[config.mk]
export PLATFORM = ihp-sg13g2
export DESIGN_NAME = mpmc10_chan_arbiter
export DESIGN_NICKNAME = d
export VERILOG_FILES = /design/src/rtl/mpmc10_chan_arbiter.sv
export SDC_FILE = /design/constraint.sdc
export NUM_CORES = 1
export LEC_CHECK = 0
export BUFFER_PORTS_ARGS = -buffer_cell sg13g2_buf_2
export CORE_ASPECT_RATIO = 0.7
export CORE_MARGIN = 25
export CORE_UTILIZATION = 31
export CTS_BUF_LIST = sg13g2_buf_16
export CTS_CLUSTER_DIAMETER = 200
export DETAILED_ROUTE_END_ITERATION = 8
export SLEW_MARGIN = 20
export SYNTH_ARGS = -nofsm -noshare
export SYNTH_HDL_FRONTEND = slang
export SYNTH_SLANG_ARGS = --single-unit
[constraint.sdc]
create_clock -name clk -period 2.2 [get_ports clk]
set_input_delay 0.22 -clock clk [delete_from_list [all_inputs] [get_ports clk]]
set_output_delay 0.22 -clock clk [all_outputs]
set_load 0.02 [all_outputs]
[src/rtl/mpmc10_chan_arbiter.sv]
// mpmc10_chan_arbiter
// Round-robin arbiter that lends the single mpmc10 DRAM sequencer to one of
// NCHAN requesting channels. A grant lasts for one full pass of the sequencer,
// from leaving IDLE until returning to it. A grant the sequencer never takes up
// is withdrawn after ACK_TO cycles.
//
// Optional feature: define MPMC10_ARB_PRIO0_EN to give channel 0 (the video
// refresh channel) absolute priority. Serving channel 0 then leaves the
// round-robin pointer untouched. Without the macro, channel 0 is an ordinary
// round-robin participant.
//
// The sequencer state encoding comes from mpmc10_pkg. This file carries the
// one constant the arbiter depends on, the IDLE code.

package mpmc10_pkg;
    localparam logic [3:0] IDLE = 4'h0;
endpackage

module mpmc10_chan_arbiter #(
    parameter int NCHAN  = 8,
    parameter int CHW    = 3,
    parameter int ACK_TO = 15
) (
    input  logic             rst,
    input  logic             clk,
    input  logic [NCHAN-1:0] req,
    input  logic [3:0]       state,
    output logic [NCHAN-1:0] grant,
    output logic [CHW-1:0]   grant_num,
    output logic             grant_valid,
    output logic             start,
    output logic             done,
    output logic             timeout
);

    localparam int ACW = (ACK_TO > 1) ? $clog2(ACK_TO) : 1;

    typedef enum logic [1:0] {
        A_IDLE,
        A_GRANT,
        A_BUSY,
        A_RETIRE
    } arb_state_t;

    arb_state_t       afsm, afsm_nx;
    logic [CHW-1:0]   last, last_nx;
    logic [ACW-1:0]   ackcnt, ackcnt_nx;

    logic [NCHAN-1:0] grant_nx;
    logic [CHW-1:0]   grant_num_nx;
    logic             grant_valid_nx;
    logic             start_nx;
    logic             done_nx;
    logic             timeout_nx;

    logic             seq_idle;
    logic             hi_found, lo_found;
    logic [CHW-1:0]   hi_num, lo_num;
    logic             pick_found;
    logic [CHW-1:0]   pick_num;
    logic [NCHAN-1:0] pick_oh;
    logic [CHW-1:0]   retire_last;

    assign seq_idle = (state == mpmc10_pkg::IDLE);

    // Round-robin pick: first request above the last served channel, else the
    // lowest request at or below it (which wraps the search modulo NCHAN).
    always_comb begin
        // NOTE: every combinational output is given a default up front so that no
        // path through the branches below leaves it unassigned and infers a latch.
        hi_found   = 1'b0;
        lo_found   = 1'b0;
        hi_num     = '0;
        lo_num     = '0;
        pick_oh    = '0;
        for (int j = 0; j < NCHAN; j++) begin
            if (req[j]) begin
                if (j > int'(last)) begin
                    if (!hi_found) begin
                        hi_found = 1'b1;
                        hi_num   = CHW'(j);
                    end
                end else if (!lo_found) begin
                    lo_found = 1'b1;
                    lo_num   = CHW'(j);
                end
            end
        end
        pick_found = hi_found | lo_found;
        pick_num   = hi_found ? hi_num : lo_num;
`ifdef MPMC10_ARB_PRIO0_EN
        if (req[0]) begin
            pick_num = '0;
        end
`endif
        for (int j = 0; j < NCHAN; j++) begin
            pick_oh[j] = (CHW'(j) == pick_num);
        end
    end

    // Pointer value to store when the current grant ends (served or withdrawn).
    always_comb begin
`ifdef MPMC10_ARB_PRIO0_EN
        retire_last = (grant_num == '0) ? last : grant_num;
`else
        retire_last = grant_num;
`endif
    end

    // Next-state and next-output logic for the grant lifecycle.
    always_comb begin
        afsm_nx        = afsm;
        last_nx        = last;
        ackcnt_nx      = ackcnt;
        grant_nx       = grant;
        grant_num_nx   = grant_num;
        grant_valid_nx = grant_valid;
        start_nx       = 1'b0;
        done_nx        = 1'b0;
        timeout_nx     = 1'b0;
        unique case (afsm)
            A_IDLE: begin
                if (seq_idle && pick_found) begin
                    grant_nx       = pick_oh;
                    grant_num_nx   = pick_num;
                    grant_valid_nx = 1'b1;
                    start_nx       = 1'b1;
                    ackcnt_nx      = '0;
                    afsm_nx        = A_GRANT;
                end
            end
            A_GRANT: begin
                if (!seq_idle) begin
                    afsm_nx = A_BUSY;
                end else if (ackcnt == ACW'(ACK_TO - 1)) begin
                    // Withdrawn unaccepted: the channel still loses its turn.
                    grant_nx       = '0;
                    grant_num_nx   = '0;
                    grant_valid_nx = 1'b0;
                    timeout_nx     = 1'b1;
                    last_nx        = retire_last;
                    afsm_nx        = A_IDLE;
                end else begin
                    ackcnt_nx = ackcnt + ACW'(1);
                end
            end
            A_BUSY: begin
                if (seq_idle) begin
                    afsm_nx = A_RETIRE;
                end
            end
            A_RETIRE: begin
                grant_nx       = '0;
                grant_num_nx   = '0;
                grant_valid_nx = 1'b0;
                done_nx        = 1'b1;
                last_nx        = retire_last;
                afsm_nx        = A_IDLE;
            end
            default: begin
                afsm_nx = A_IDLE;
            end
        endcase
    end

    // State and output registers with synchronous reset.
    always_ff @(posedge clk) begin
        // NOTE: sequential state uses non-blocking assignments so every register
        // samples the pre-edge values, independent of statement order.
        if (rst) begin
            afsm        <= A_IDLE;
            last        <= CHW'(NCHAN - 1);
            ackcnt      <= '0;
            grant       <= '0;
            grant_num   <= '0;
            grant_valid <= 1'b0;
            start       <= 1'b0;
            done        <= 1'b0;
            timeout     <= 1'b0;
        end else begin
            afsm        <= afsm_nx;
            last        <= last_nx;
            ackcnt      <= ackcnt_nx;
            grant       <= grant_nx;
            grant_num   <= grant_num_nx;
            grant_valid <= grant_valid_nx;
            start       <= start_nx;
            done        <= done_nx;
            timeout     <= timeout_nx;
        end
    end

endmodule
[ihp-sg13g2_excerpts/config.mk]
# Some lines of ihp-sg13g2/config.mk
# The design's config.mk overrides what is set with ?=.
export DONT_USE_CELLS += \
sg13g2_lgcp_1 \
sg13g2_sighold \
sg13g2_slgcp_1 \
sg13g2_dfrbp_2
export IO_PLACER_V ?= Metal2
export IO_PLACER_H ?= Metal3
export CORE_MARGIN ?= 17.5
export PLACE_DENSITY ?= 0.65
export MIN_ROUTING_LAYER    ?= Metal2
export MAX_ROUTING_LAYER    ?= Metal5
[ihp-sg13g2_excerpts/tech.lef]
# Some lines of ihp-sg13g2/lef/sg13g2_tech.lef
LAYER Metal2
  TYPE ROUTING ;
  DIRECTION VERTICAL ;
  PITCH 0.48 ;
  WIDTH 0.20 ;
END Metal2
LAYER Metal3
  TYPE ROUTING ;
  DIRECTION HORIZONTAL ;
  PITCH 0.42 ;
  WIDTH 0.20 ;
END Metal3
LAYER Metal4
  TYPE ROUTING ;
  DIRECTION VERTICAL ;
  PITCH 0.48 ;
  WIDTH 0.20 ;
END Metal4
LAYER Metal5
  TYPE ROUTING ;
  DIRECTION HORIZONTAL ;
  PITCH 0.42 ;
  WIDTH 0.20 ;
END Metal5
# Some lines of ihp-sg13g2/lef/sg13g2_stdcell.lef
SITE CoreSite
  CLASS CORE ;
  SIZE 0.48 BY 3.78 ;
END CoreSite
[ihp-sg13g2_excerpts/setRC.tcl]
# Some lines of ihp-sg13g2/setRC.tcl
# Resistance in kohm and capacitance in pF, per um of wire. Final timing uses extracted values instead.
set_layer_rc -layer Metal2 -resistance 2.53519E-03 -capacitance 1.69121E-04
set_layer_rc -layer Metal3 -resistance 1.54329E-03 -capacitance 1.82832E-04
set_layer_rc -layer Metal4 -resistance 6.31424E-04 -capacitance 1.66454E-04
set_layer_rc -layer Metal5 -resistance 6.84051E-04 -capacitance 8.57431E-05
set_wire_rc -signal -resistance 2.07259E-03 -capacitance 1.73072E-04
set_wire_rc -clock -resistance 2.48603E-03 -capacitance 1.44812E-04
[ihp-sg13g2_excerpts/cells.lib]
/* An excerpt, not the whole library; the values are those that the flow read. Cells: for some kinds
   of gate, the type with the most instances after synthesis (run 1). Some cells of the worst setup
   path after synthesis (run 1) are included. Delay tables are given for some arcs of that path. The
   other tables are samples, cut to their first index points. Everything else is left out. */
/* ihp-sg13g2/lib/sg13g2_stdcell_typ_1p20V_25C.lib */
library (sg13g2_stdcell_typ_1p20V_25C) {
  delay_model : table_lookup;
  capacitive_load_unit (1,pf);
  leakage_power_unit : "1pW";
  time_unit : "1ns";
  voltage_unit : "1V";
  input_threshold_pct_fall : 50;
  input_threshold_pct_rise : 50;
  nom_temperature : 25;
  nom_voltage : 1.2;
  output_threshold_pct_fall : 50;
  output_threshold_pct_rise : 50;
  slew_lower_threshold_pct_fall : 20;
  slew_lower_threshold_pct_rise : 20;
  slew_upper_threshold_pct_fall : 80;
  slew_upper_threshold_pct_rise : 80;
  operating_conditions (sg13g2_stdcell_typ_1p20V_25C) {
    process : 1;
    temperature : 25;
    voltage : 1.2;
  }
  lu_table_template (TIMING_DELAY_7x7ds1) {
    variable_1 : input_net_transition;
    variable_2 : total_output_net_capacitance;
  }
  power_lut_template (passive_POWER_7x1ds1) {
    variable_1 : input_transition_time;
  }
  cell (sg13g2_a21oi_1) {
    area : 9.072;
    cell_leakage_power : 114.477;
    pin (Y) {
      direction : "output";
      function : "!((A1*A2)+B1)";
    }
    pin (A1) {
      direction : "input";
      capacitance : 0.00301392;
    }
    pin (A2) {
      direction : "input";
      capacitance : 0.00304949;
    }
    pin (B1) {
      direction : "input";
      capacitance : 0.00287829;
    }
  }
  cell (sg13g2_buf_8) {
    area : 23.5872;
    pin (X) {
      direction : "output";
      function : "A";
      timing () {
        related_pin : "A";
        timing_sense : positive_unate;
        timing_type : combinational;
        cell_rise (TIMING_DELAY_7x7ds1) {
          index_1 ("0.0186, 0.0966, 0.174, 0.3294, 0.6408, 1.263, 2.5074");
          index_2 ("0.001, 0.1872, 0.312, 0.5184, 0.864, 1.44, 2.4");
          values ( \
            "0.0558704, 0.128711, 0.172578, 0.244419, 0.365035, 0.565099, 0.898737", \
            "0.0936785, 0.167695, 0.211413, 0.283443, 0.403843, 0.604508, 0.938082", \
            "0.118276, 0.194256, 0.23788, 0.309986, 0.430223, 0.630608, 0.964049", \
            "0.153844, 0.234287, 0.277558, 0.348997, 0.468887, 0.668695, 1.00243", \
            "0.202884, 0.292883, 0.335451, 0.406911, 0.526009, 0.725633, 1.05896", \
            "0.269509, 0.377137, 0.419155, 0.489546, 0.608051, 0.806617, 1.13888", \
            "0.359444, 0.487487, 0.536873, 0.606497, 0.725066, 0.923544, 1.25452" \
          );
        }
      }
    }
    pin (A) {
      direction : "input";
      capacitance : 0.00856578;
    }
  }
  cell (sg13g2_dfrbpq_1) {
    area : 48.9888;
    cell_leakage_power : 510.516;
    pin (Q) {
      direction : "output";
      function : "IQ";
    }
    pin (CLK) {
      direction : "input";
      capacitance : 0.00276968;
      internal_power () {
        rise_power (passive_POWER_7x1ds1) {
          index_1 ("0.0186, 0.0966");
          values ( \
            "0.0110468, 0.0106605" \
          );
        }
      }
    }
    pin (D) {
      direction : "input";
      capacitance : 0.00141962;
    }
    pin (RESET_B) {
      direction : "input";
      capacitance : 0.00508666;
    }
    ff (IQ,IQN) {
      clear : "RESET_B'";
      clocked_on : "CLK";
      next_state : "D";
    }
  }
  cell (sg13g2_nand4_1) {
    area : 10.8864;
    pin (Y) {
      direction : "output";
      function : "!(A*B*C*D)";
      timing () {
        related_pin : "D";
        timing_sense : negative_unate;
        timing_type : combinational;
        cell_fall (TIMING_DELAY_7x7ds1) {
          index_1 ("0.0186, 0.0966, 0.174, 0.3294, 0.6408, 1.263, 2.5074");
          index_2 ("0.001, 0.0234, 0.039, 0.0648, 0.108, 0.18, 0.3");
          values ( \
            "0.0829563, 0.26089, 0.383439, 0.585524, 0.924268, 1.4886, 2.429", \
            "0.108794, 0.289985, 0.412895, 0.615797, 0.954387, 1.51909, 2.45905", \
            "0.1265, 0.313436, 0.436884, 0.639755, 0.978807, 1.54337, 2.48389", \
            "0.15249, 0.354015, 0.480567, 0.684932, 1.02435, 1.58912, 2.53059", \
            "0.187634, 0.422377, 0.557601, 0.77073, 1.11463, 1.68012, 2.62139", \
            "0.228723, 0.531543, 0.685669, 0.918641, 1.28188, 1.86062, 2.80524", \
            "0.284925, 0.693449, 0.885356, 1.15815, 1.56272, 2.18255, 3.1595" \
          );
        }
      }
    }
    pin (A) {
      direction : "input";
      capacitance : 0.00287103;
    }
    pin (B) {
      direction : "input";
      capacitance : 0.00301034;
    }
    pin (C) {
      direction : "input";
      capacitance : 0.00302907;
    }
    pin (D) {
      direction : "input";
      capacitance : 0.00299934;
    }
  }
  cell (sg13g2_nor2_1) {
    area : 7.2576;
    cell_leakage_power : 82.9235;
    pin (Y) {
      direction : "output";
      function : "!(A+B)";
    }
    pin (A) {
      direction : "input";
      capacitance : 0.00304068;
    }
    pin (B) {
      direction : "input";
      capacitance : 0.00291906;
    }
  }
  cell (sg13g2_o21ai_1) {
    area : 9.072;
    cell_leakage_power : 126.64;
    pin (Y) {
      direction : "output";
      function : "!((A1+A2)*B1)";
      timing () {
        related_pin : "A2";
        timing_sense : negative_unate;
        timing_type : combinational;
        cell_fall (TIMING_DELAY_7x7ds1) {
          index_1 ("0.0186, 0.0966, 0.174, 0.3294, 0.6408, 1.263, 2.5074");
          index_2 ("0.001, 0.0234, 0.039, 0.0648, 0.108, 0.18, 0.3");
          values ( \
            "0.0393224, 0.133673, 0.19786, 0.304057, 0.481726, 0.777599, 1.27088", \
            "0.0625656, 0.168741, 0.233757, 0.340186, 0.518086, 0.81456, 1.30742", \
            "0.0752713, 0.197652, 0.26575, 0.373535, 0.551716, 0.848064, 1.34173", \
            "0.0903018, 0.244209, 0.320506, 0.435625, 0.617644, 0.914489, 1.40805", \
            "0.105905, 0.314431, 0.408094, 0.540585, 0.739224, 1.04678, 1.54334", \
            "0.119384, 0.412472, 0.536391, 0.703169, 0.938571, 1.28172, 1.80436", \
            "0.127418, 0.532428, 0.707497, 0.935265, 1.23622, 1.65535, 2.25106" \
          );
        }
      }
    }
    pin (A1) {
      direction : "input";
      capacitance : 0.00337155;
    }
    pin (A2) {
      direction : "input";
      capacitance : 0.0033406;
    }
    pin (B1) {
      direction : "input";
      capacitance : 0.00320963;
    }
  }
}
Cells and area after synthesis (run 1), for the excerpt's cell types
{"lib_cell": "o21ai_1", "n": 28, "total_area_um2": 254.0}
{"lib_cell": "dfrbpq_1", "n": 24, "total_area_um2": 1175.7}
{"lib_cell": "a21oi_1", "n": 21, "total_area_um2": 190.5}
{"lib_cell": "nor2_1", "n": 16, "total_area_um2": 116.1}
{"lib_cell": "nand4_1", "n": 7, "total_area_um2": 76.2}
{"lib_cell": "buf_8", "n": 2, "total_area_um2": 47.2}
{"lib_cell": "types not in the excerpt (23)", "n": 120, "total_area_um2": 1210.1}
{"lib_cell": "total", "n": 218, "total_area_um2": 3069.9}

Cell delays on the worst setup path before layout (run 1)
No wires, ideal clock.
{"block": "synth_path_start", "path_type": "reg-to-reg", "launch_clock_arrival_ns": 0.0000}
{"lib_cell": "dfrbpq_1", "arc": "CLK to Q", "edges": "rise to rise", "in_slew_ns": 0.0000, "load_pF": 0.0152, "arc_delay_ns": 0.1888, "out_arrival_ns": 0.1888}
{"lib_cell": "buf_4", "arc": "A to X", "edges": "rise to rise", "in_slew_ns": 0.0718, "load_pF": 0.0284, "arc_delay_ns": 0.1219, "out_arrival_ns": 0.3107}
{"lib_cell": "o21ai_1", "arc": "A2 to Y", "edges": "rise to fall", "in_slew_ns": 0.0469, "load_pF": 0.0031, "arc_delay_ns": 0.0571, "out_arrival_ns": 0.3678}
{"lib_cell": "o21ai_1", "arc": "B1 to Y", "edges": "fall to rise", "in_slew_ns": 0.0460, "load_pF": 0.0118, "arc_delay_ns": 0.0753, "out_arrival_ns": 0.4431}
{"lib_cell": "nand4_1", "arc": "C to Y", "edges": "rise to fall", "in_slew_ns": 0.1518, "load_pF": 0.0179, "arc_delay_ns": 0.2596, "out_arrival_ns": 0.7027}
{"lib_cell": "o21ai_1", "arc": "A1 to Y", "edges": "fall to rise", "in_slew_ns": 0.2399, "load_pF": 0.0039, "arc_delay_ns": 0.1480, "out_arrival_ns": 0.8508}
{"lib_cell": "buf_4", "arc": "A to X", "edges": "rise to rise", "in_slew_ns": 0.0978, "load_pF": 0.0323, "arc_delay_ns": 0.1390, "out_arrival_ns": 0.9897}
{"lib_cell": "buf_8", "arc": "A to X", "edges": "rise to rise", "in_slew_ns": 0.0514, "load_pF": 0.0305, "arc_delay_ns": 0.0834, "out_arrival_ns": 1.0731}
{"lib_cell": "nand4_1", "arc": "D to Y", "edges": "rise to fall", "in_slew_ns": 0.0300, "load_pF": 0.0031, "arc_delay_ns": 0.1036, "out_arrival_ns": 1.1767}
{"lib_cell": "o21ai_1", "arc": "B1 to Y", "edges": "fall to rise", "in_slew_ns": 0.0810, "load_pF": 0.0014, "arc_delay_ns": 0.0470, "out_arrival_ns": 1.2237}
{"block": "synth_path_end", "arrival_time_ns": 1.2237, "t_required_ns": 2.0678, "slack_ns": 0.8441}

==> results.txt, run 1 <==
The placeable core region is 9370 um^2. The detailed-routing iteration count for the pre-antenna-repair pass came out at 4. The worst setup path is captured at a register.

The layout overhead on the synthesized area came out at 20.5%. The final routed wire length divided by cell count is 24.5 um. The sum of overflow across all layers after global routing is 0.

The minimum clock period after layout is 1750 ps. The top cell types in the final layout, fill and taps aside, are buf_2 (29), o21ai_1 (28), dfrbpq_1 (24), tiehi (24), a21oi_1 (21). The number of tapcells came out at 0. The leakage power of the design came out at 367 nW. The setup-violating endpoint count in the final report is 0. The total length of routed wires came out at 6810 um. Walking the worst path, the cells encountered are buf_1 -> nor2b_1 -> o21ai_1 -> nand4_1 -> o21ai_1 -> buf_1 -> nand4_1 -> o21ai_1.

The delay of the slowest cell on the worst path is 340 ps. The total number of H-tree levels came out at 2. The endpoint required time on the critical path is 2200 ps. The worst reg2reg path depth is 8.

The slowest stage of the critical path is the o21ai_1 cell. The relative slew slack came out at 86.2%. The clock buffer count from CTS came out at 5.

The sequential-to-total area share from yosys stat is 38.3%. Buffers placed on the I/O ports in this run total 28. Using the TritonRoute via totals, the vias-per-cell ratio works out to 6.20. The clock arrives with 1.22 ps of skew. The worst-margin pin slew is 347 ps. In this run the remaining antenna-violating nets after routing total 0.

The number of max-capacitance violations reported is 0. The via count is 1724. The number of max-fanout violations in the final report is 0.

The die covers 22500 um^2. The clock-pin slew of the registers on the worst-case setup and hold paths is 20 ps. Buffers added to address setup during post-CTS repair amount to 0. The first global-routing pass estimated 10900 um of wire. The clock latency at the later pin of the worst-skew pair came out at 130 ps. The number of buffers added to fix hold violations after cts is 0. The floorplan has 21 rows.

From bottom edge to top edge, the die measures 133 um. The worst setup path is of the register to register kind. The clock net sink count came out at 24. Cells fill 39.5% of the core in the end. IR analysis of the VDD net gives a maximum drop of 3840 uV. The I/O pin count is 29. The count of final hold-check violations came to 0. The number of gates given a new drive strength after cts is 0. The number of synthesized register bits came out at 24. In the synthesized netlist the dominant register cell turns out to be dfrbpq_1.

The run finished with clean final reports. The tightest min-delay check is of the register to register type. The post-synthesis cell type count came out at 29. Dividing the final minimum period by the clock period gives 79.4%. The pin count of the biggest net entering global routing is 9. The final instance count without filler cells is 278. The clock passes through at most 2 buffers.

In the post-synthesis netlist, the biggest area contributors are dfrbpq_1 (38%), o21ai_1 (8.3%), a21oi_1 (6.2%), a21o_1 (5.8%), nor2_1 (3.8%). Setup repair after global routing left no endpoint under its margin. The total global-route track usage is 4.16%. The average footprint of a synthesized cell came out at 14.1 um^2. The synthesized design spends more area on one cell type than any other, namely dfrbpq_1.

The count of nets after finishing is 294. The gate count after technology mapping came out at 218. The congestion estimate from routability-driven global placement came to 0.479. The post-route netlist has 12.9% of its cells at a drive strength greater than 1. For the final routed database, the setup TNS stands at 0 ps. The number of global-route vias before repair is 1778. Leaving out fill and tap cells, the most frequent cell in the layout is buf_2. At the worst endpoint, the arrival time is 1740 ps. The worst hold path stage count came out at 2.

The HPWL after detailed placement is 5560 um. 0 antenna diodes ended up in the layout. TritonCTS built the clock tree.

Dividing total power by cell area gives a power density of 303 nW/um^2. The fraction of synthesized cell area taken by the top area cell type is 38.3%. The die boundary width came out at 169 um. The number of antenna violations at the first check in global routing came to 0. The root buffer cell chosen for the clock tree is buf_16. The count of yosys warnings during synthesis came out at 1. The total count of max-transition violations in the final report was 0. The post-detailed-route DRC marker count is 0. Of all nets on the critical path, the largest fanout is 8. The initial utilization of the core area, before any placement, comes to 32.8%. In this design, the critical path's most frequently occurring cell is o21ai_1.

The type of element launching the critical path is a register. The total standard cell area after synthesis came out at 3070 um^2. The total power is 0.00112 W. The number of cells after detailed placement is 273.

The number of DRC markers in iteration 0 came out at 152. The peak clock frequency supported by timing came out at 0.573 GHz.
-- metal layers --
layer | GRT usage [%] | routed length [um] | up-vias | part of all wire, %
Metal4 | 0 | 192 | 0 | 2.8
Metal1 | - | - | 911 | -
Metal2 | 9.77 | 3400 | 773 | 50
Metal3 | 7.16 | 3210 | 40 | 47
Metal5 | 0 | 0 | - | 0
-- logic make-up after synthesis --
| kind of cell | share of synthesized area, % |
|---|---|
| AOI/OAI and AO/OA | 24.3 |
| buffers and inverters | 5.85 |
| DFF | 38.3 |
| other | 0.236 |
| and+or+nand+nor | 31.3 |
-- stage by stage --
step	hold WS (ps)	area, um^2	setup slack [ps]
global route	312	3700	288
CTS	302	3700	479
detailed placement	295	3470	488
floorplan	306	3240	844
finish	298	3700	454
global placement	296	3470	506
-- state kept, by name, indices dropped and copies added (netlist names) --
| register | count |
|---|---|
| grant | 8 |
| grant_num | 3 |
| start | 1 |
| timeout | 1 |
| grant_valid | 1 |
| afsm | 2 |
| done | 1 |
| last | 3 |
| ackcnt | 4 |
-- final cells by class --
type                       instances  area (um^2)
timing repair buffer              43          365
multi-input combinational        173         1710
tie                               24          174
clock buffer                       5          227
inverter                           9         50.8
sequential                        24         1180
fill                             618         5670
-- cells in the mapped netlist, types with 3 or more instances --
cell type	instances
a221oi_1	7
nand2_1	14
nor2b_1	8
and2_1	5
inv_1	8
and3_1	9
nand4_1	7
o21ai_1	28
dfrbpq_1	24
nor2_1	16
buf_1	6
nor3_1	8
nand2b_1	5
or4_1	3
or2_1	4
a21o_1	14
a21oi_1	21
nand3_1	11
nor4_1	3
and4_1	3
-- final timing paths --
kind                            start                       end  slack, ps
max              last[1]$_SDFFE_PP1P_    ackcnt[0]$_SDFFE_PP0P_        450
min          grant_valid$_SDFFE_PP0P_  grant_valid$_SDFFE_PP0P_        300
max reg2reg      last[1]$_SDFFE_PP1P_    ackcnt[0]$_SDFFE_PP0P_        450
min reg2reg  grant_valid$_SDFFE_PP0P_  grant_valid$_SDFFE_PP0P_        300
-- worst max-delay path: cells and delay by family, from the launching register on --
kind            cells  cell delay [ps]
flops               1              210
compound gates      3              630
buf+inv             2              380
simple gates        3              390
-- power breakdown --
group          switching, W  internal, W
Sequential       0.00000181     0.000588
Clock              0.000132     0.000331
Combinational     0.0000439    0.0000239
(Power assumes the default switching activity.)
==> run 2, diff against run 1 <==
- clock period: 2.2 -> 1.75 ns (I/O delays scaled with it)
==> results.txt, run 2 (synthesis gave the netlist of run 1 again) <==
The part of the power in the clock network was 41.2% (was 41.3%). The sum of negative setup slack came out at 0 ps (unchanged). The last weighted congestion value of the routability-driven placer came out at 0.486 (was 0.479).

The clock buffer count from CTS is 5 (unchanged). The number of DRC markers in iteration 0 is 119 (was 152). The arrival time of data at the critical path endpoint came out at 1620 ps (was 1740 ps).

The type of element launching the critical path was a register (unchanged). The Metal3 track utilization from global routing is 7.70% (was 7.16%). The fraction of power spent switching nets is 15.8% (about the same). The clock net sink count is 24 (unchanged).

The endpoint required time on the critical path is 1770 ps (was 2200 ps). The effective utilization at floorplan came out at 32.8% (unchanged). The TritonCTS clock tree is built (unchanged). The internal cell power came out at 0.00119 W (was 0.000943 W). The highest fanout seen on the critical path came to 7 (was 8). The via count was 1712 (was 1724). The maximum clock path buffer count is 2 (unchanged). The count of final hold-check violations came out at 0 (unchanged). The layout filler cell count is 621 (was 618). The final clock skew is 1.17 ps (was 1.22 ps).

The relative slew slack came out at 89.3% (was 86.2%). The most used routing layer is Metal2 (unchanged). The number of tapcells was 0 (unchanged). The row count came out at 21 (unchanged). The post-detailed-route DRC marker count is 0 (unchanged). The die boundary width came out at 169 um (unchanged).

The most frequent standard cell in the layout excluding fill and tap cells was buf_2 (unchanged). The ratio of cells with drive above 1 in the final layout came out at 13.8% (was 12.9%). The worst vdd rail ir drop came out at 5100 uV (was 3840 uV). The routing usage on Metal2 came out at 9.61% (was 9.77%).

The die outline height is 133 um (unchanged). The register with the most flip-flops is grant (unchanged). The period utilization is 91.9% (was 79.4%). The total count of max-transition violations in the final report is 0 (unchanged). The total number of H-tree levels came to 2 (unchanged).

The placeable core region came out at 9370 um^2 (unchanged). The finished layout cell area came out at 3810 um^2 (was 3700 um^2). The total length of routed wires is 6910 um (was 6810 um). Biggest registers after layout: grant x8, ackcnt x4 (unchanged). The per-cell via count in the routed design came out at 5.92 (was 6.20). The placement-stage cell area was 3550 um^2 (was 3470 um^2).

The number of buffer cells added on primary ports was 28 (unchanged). The flip-flop count of the largest register, all copies and words added came out at 8 (unchanged). The critical path endpoint category is a register (unchanged).

The final standard cell utilization of the core is 40.7% (was 39.5%). The layout overhead on the synthesized area is 24.1% (was 20.5%). The minimum clock period after layout is 1610 ps (was 1750 ps). The pin count of the biggest net entering global routing is 9 (unchanged). The number of antenna cells inserted came to 0 (unchanged). The I/O pin count is 29 (unchanged). The count of nets after finishing is 305 (was 294). The number of antenna violations at the first check in global routing is 0 (unchanged). The sum of overflow across all layers after global routing came out at 0 (unchanged). The classification of the worst setup path is register to register (unchanged).

The peak clock frequency supported by timing came out at 0.622 GHz (was 0.573 GHz). The total power is 0.00141 W (was 0.00112 W). The net switching component of the power is 0.000224 W (was 0.000178 W). The class of the tightest hold or removal check is register to register (unchanged). The number of global-route vias before repair came out at 1842 (was 1778).

The Metal4 layer usage reported by global route was 0% (unchanged). The number of max-capacitance violations reported is 0 (unchanged). The setup-violating endpoint count in the final report came out at 0 (unchanged). The final routed wire length divided by cell count was 23.9 um (was 24.5 um). The total power divided by cell area came to 371 nW/um^2 (was 303 nW/um^2). The remaining number of nets flagged by the antenna check after routing came out at 0 (unchanged). The worst hold margin is 294 ps (was 298 ps). The leakage power of the design came to 360 nW (was 367 nW). The clock latency at the later pin of the worst-skew pair came out at 130 ps (about the same). The clock root buffer master is buf_16 (unchanged). The clock-pin slew of the registers on the worst-case setup and hold paths is 20 ps (about the same).

The number of max-fanout violations in the final report is 0 (unchanged). Top library cells by usage in the layout, fill and taps aside: buf_2 (30), o21ai_1 (28), dfrbpq_1 (24), tiehi (24), buf_1 (22) (was buf_2 (29), o21ai_1 (28), dfrbpq_1 (24), tiehi (24), a21oi_1 (21)). The detailed-routing iteration count for the pre-antenna-repair pass came out at 4 (unchanged). The worst-margin pin slew is 268 ps (was 347 ps). The floorplan die area is 22500 um^2 (unchanged). The sequential power share came out at 52.5% (was 52.6%). The logic gate share of total power was 6.3% (was 6.1%).

The wire length of the first global-routing pass is 11200 um (was 10900 um). Status: complete, no violations (unchanged). The total global-route track usage is 4.28% (was 4.16%). The estimated wirelength of the detail-placed design came out at 5570 um (was 5560 um).
[run 2: cell count changes in the layout (fill, tap and decap cells not counted)]
| cell | before | now |
|---|---|---|
| a21oi_1 | 21 | 20 |
| a21oi_2 | 0 | 1 |
| buf_1 | 14 | 22 |
| buf_2 | 29 | 30 |
| buf_4 | 0 | 1 |
| buf_8 | 0 | 1 |
[run 2: timing repair]
item                       in CTS  in global routing
setup endpoints to repair       0                 15
gates resized for setup         0                  2
setup buffers                   0                  3
hold buffers                    0                  0
[run 2: final timing paths]
kind | slack [ps] | depth (start not counted) | startpoint | end
worst min-delay path | 290 | 2 | grant[0]$_SDFFE_PP0P_ | grant[0]$_SDFFE_PP0P_
worst max register to register | 140 | 11 | last[2]$_SDFFE_PP1P_ | grant[3]$_SDFFE_PP0P_
worst max-delay path | 140 | 11 | last[2]$_SDFFE_PP1P_ | grant[3]$_SDFFE_PP0P_
worst min register to register | 290 | 2 | grant[0]$_SDFFE_PP0P_ | grant[0]$_SDFFE_PP0P_
[run 2: metal layers]
metal	share of wire (%)	routed length (um)	vias to the layer above
Metal5	0	0	-
Metal1	-	-	934
Metal4	1.3	90	0
Metal2	49	3420	759
Metal3	49	3400	19
[run 2: final cells by class]
type	count	area (um^2)	share of cell area, %
Clock buffer	5	227	5.95
Tie cell	24	174	4.57
Timing Repair Buffer	54	470	12.3
Sequential cell	24	1180	30.9
Multi-Input combinational cell	173	1710	45.0
Inverter	9	50.8	1.33
[run 2: worst max-delay path: stages, from the launching register on]
cell      delay (ps)
dfrbpq_1         230
buf_1            160
nor3_1            70
o21ai_1          120
nand4_1          180
buf_1            110
o21ai_1           90
buf_2            120
buf_1            110
buf_8            100
and3_1           120
a21o_1            70
[run 2: stage by stage]
step	std cells	setup WS [ps]
finish	289	142
global route	289	-16.0
CTS	286	59.8
detailed placement	281	96.0
global placement	281	190
floorplan	241	394
[run 2: power groups by stage]
stage	clock [W]	sequential, W	combinational (W)
floorplan	0	0.000749	0.0000494
global placement	0	0.000747	0.0000860
detailed placement	0	0.000747	0.0000857
CTS	0.000591	0.000742	0.0000863
global route	0.000614	0.000742	0.000100
finish	0.000582	0.000742	0.0000885
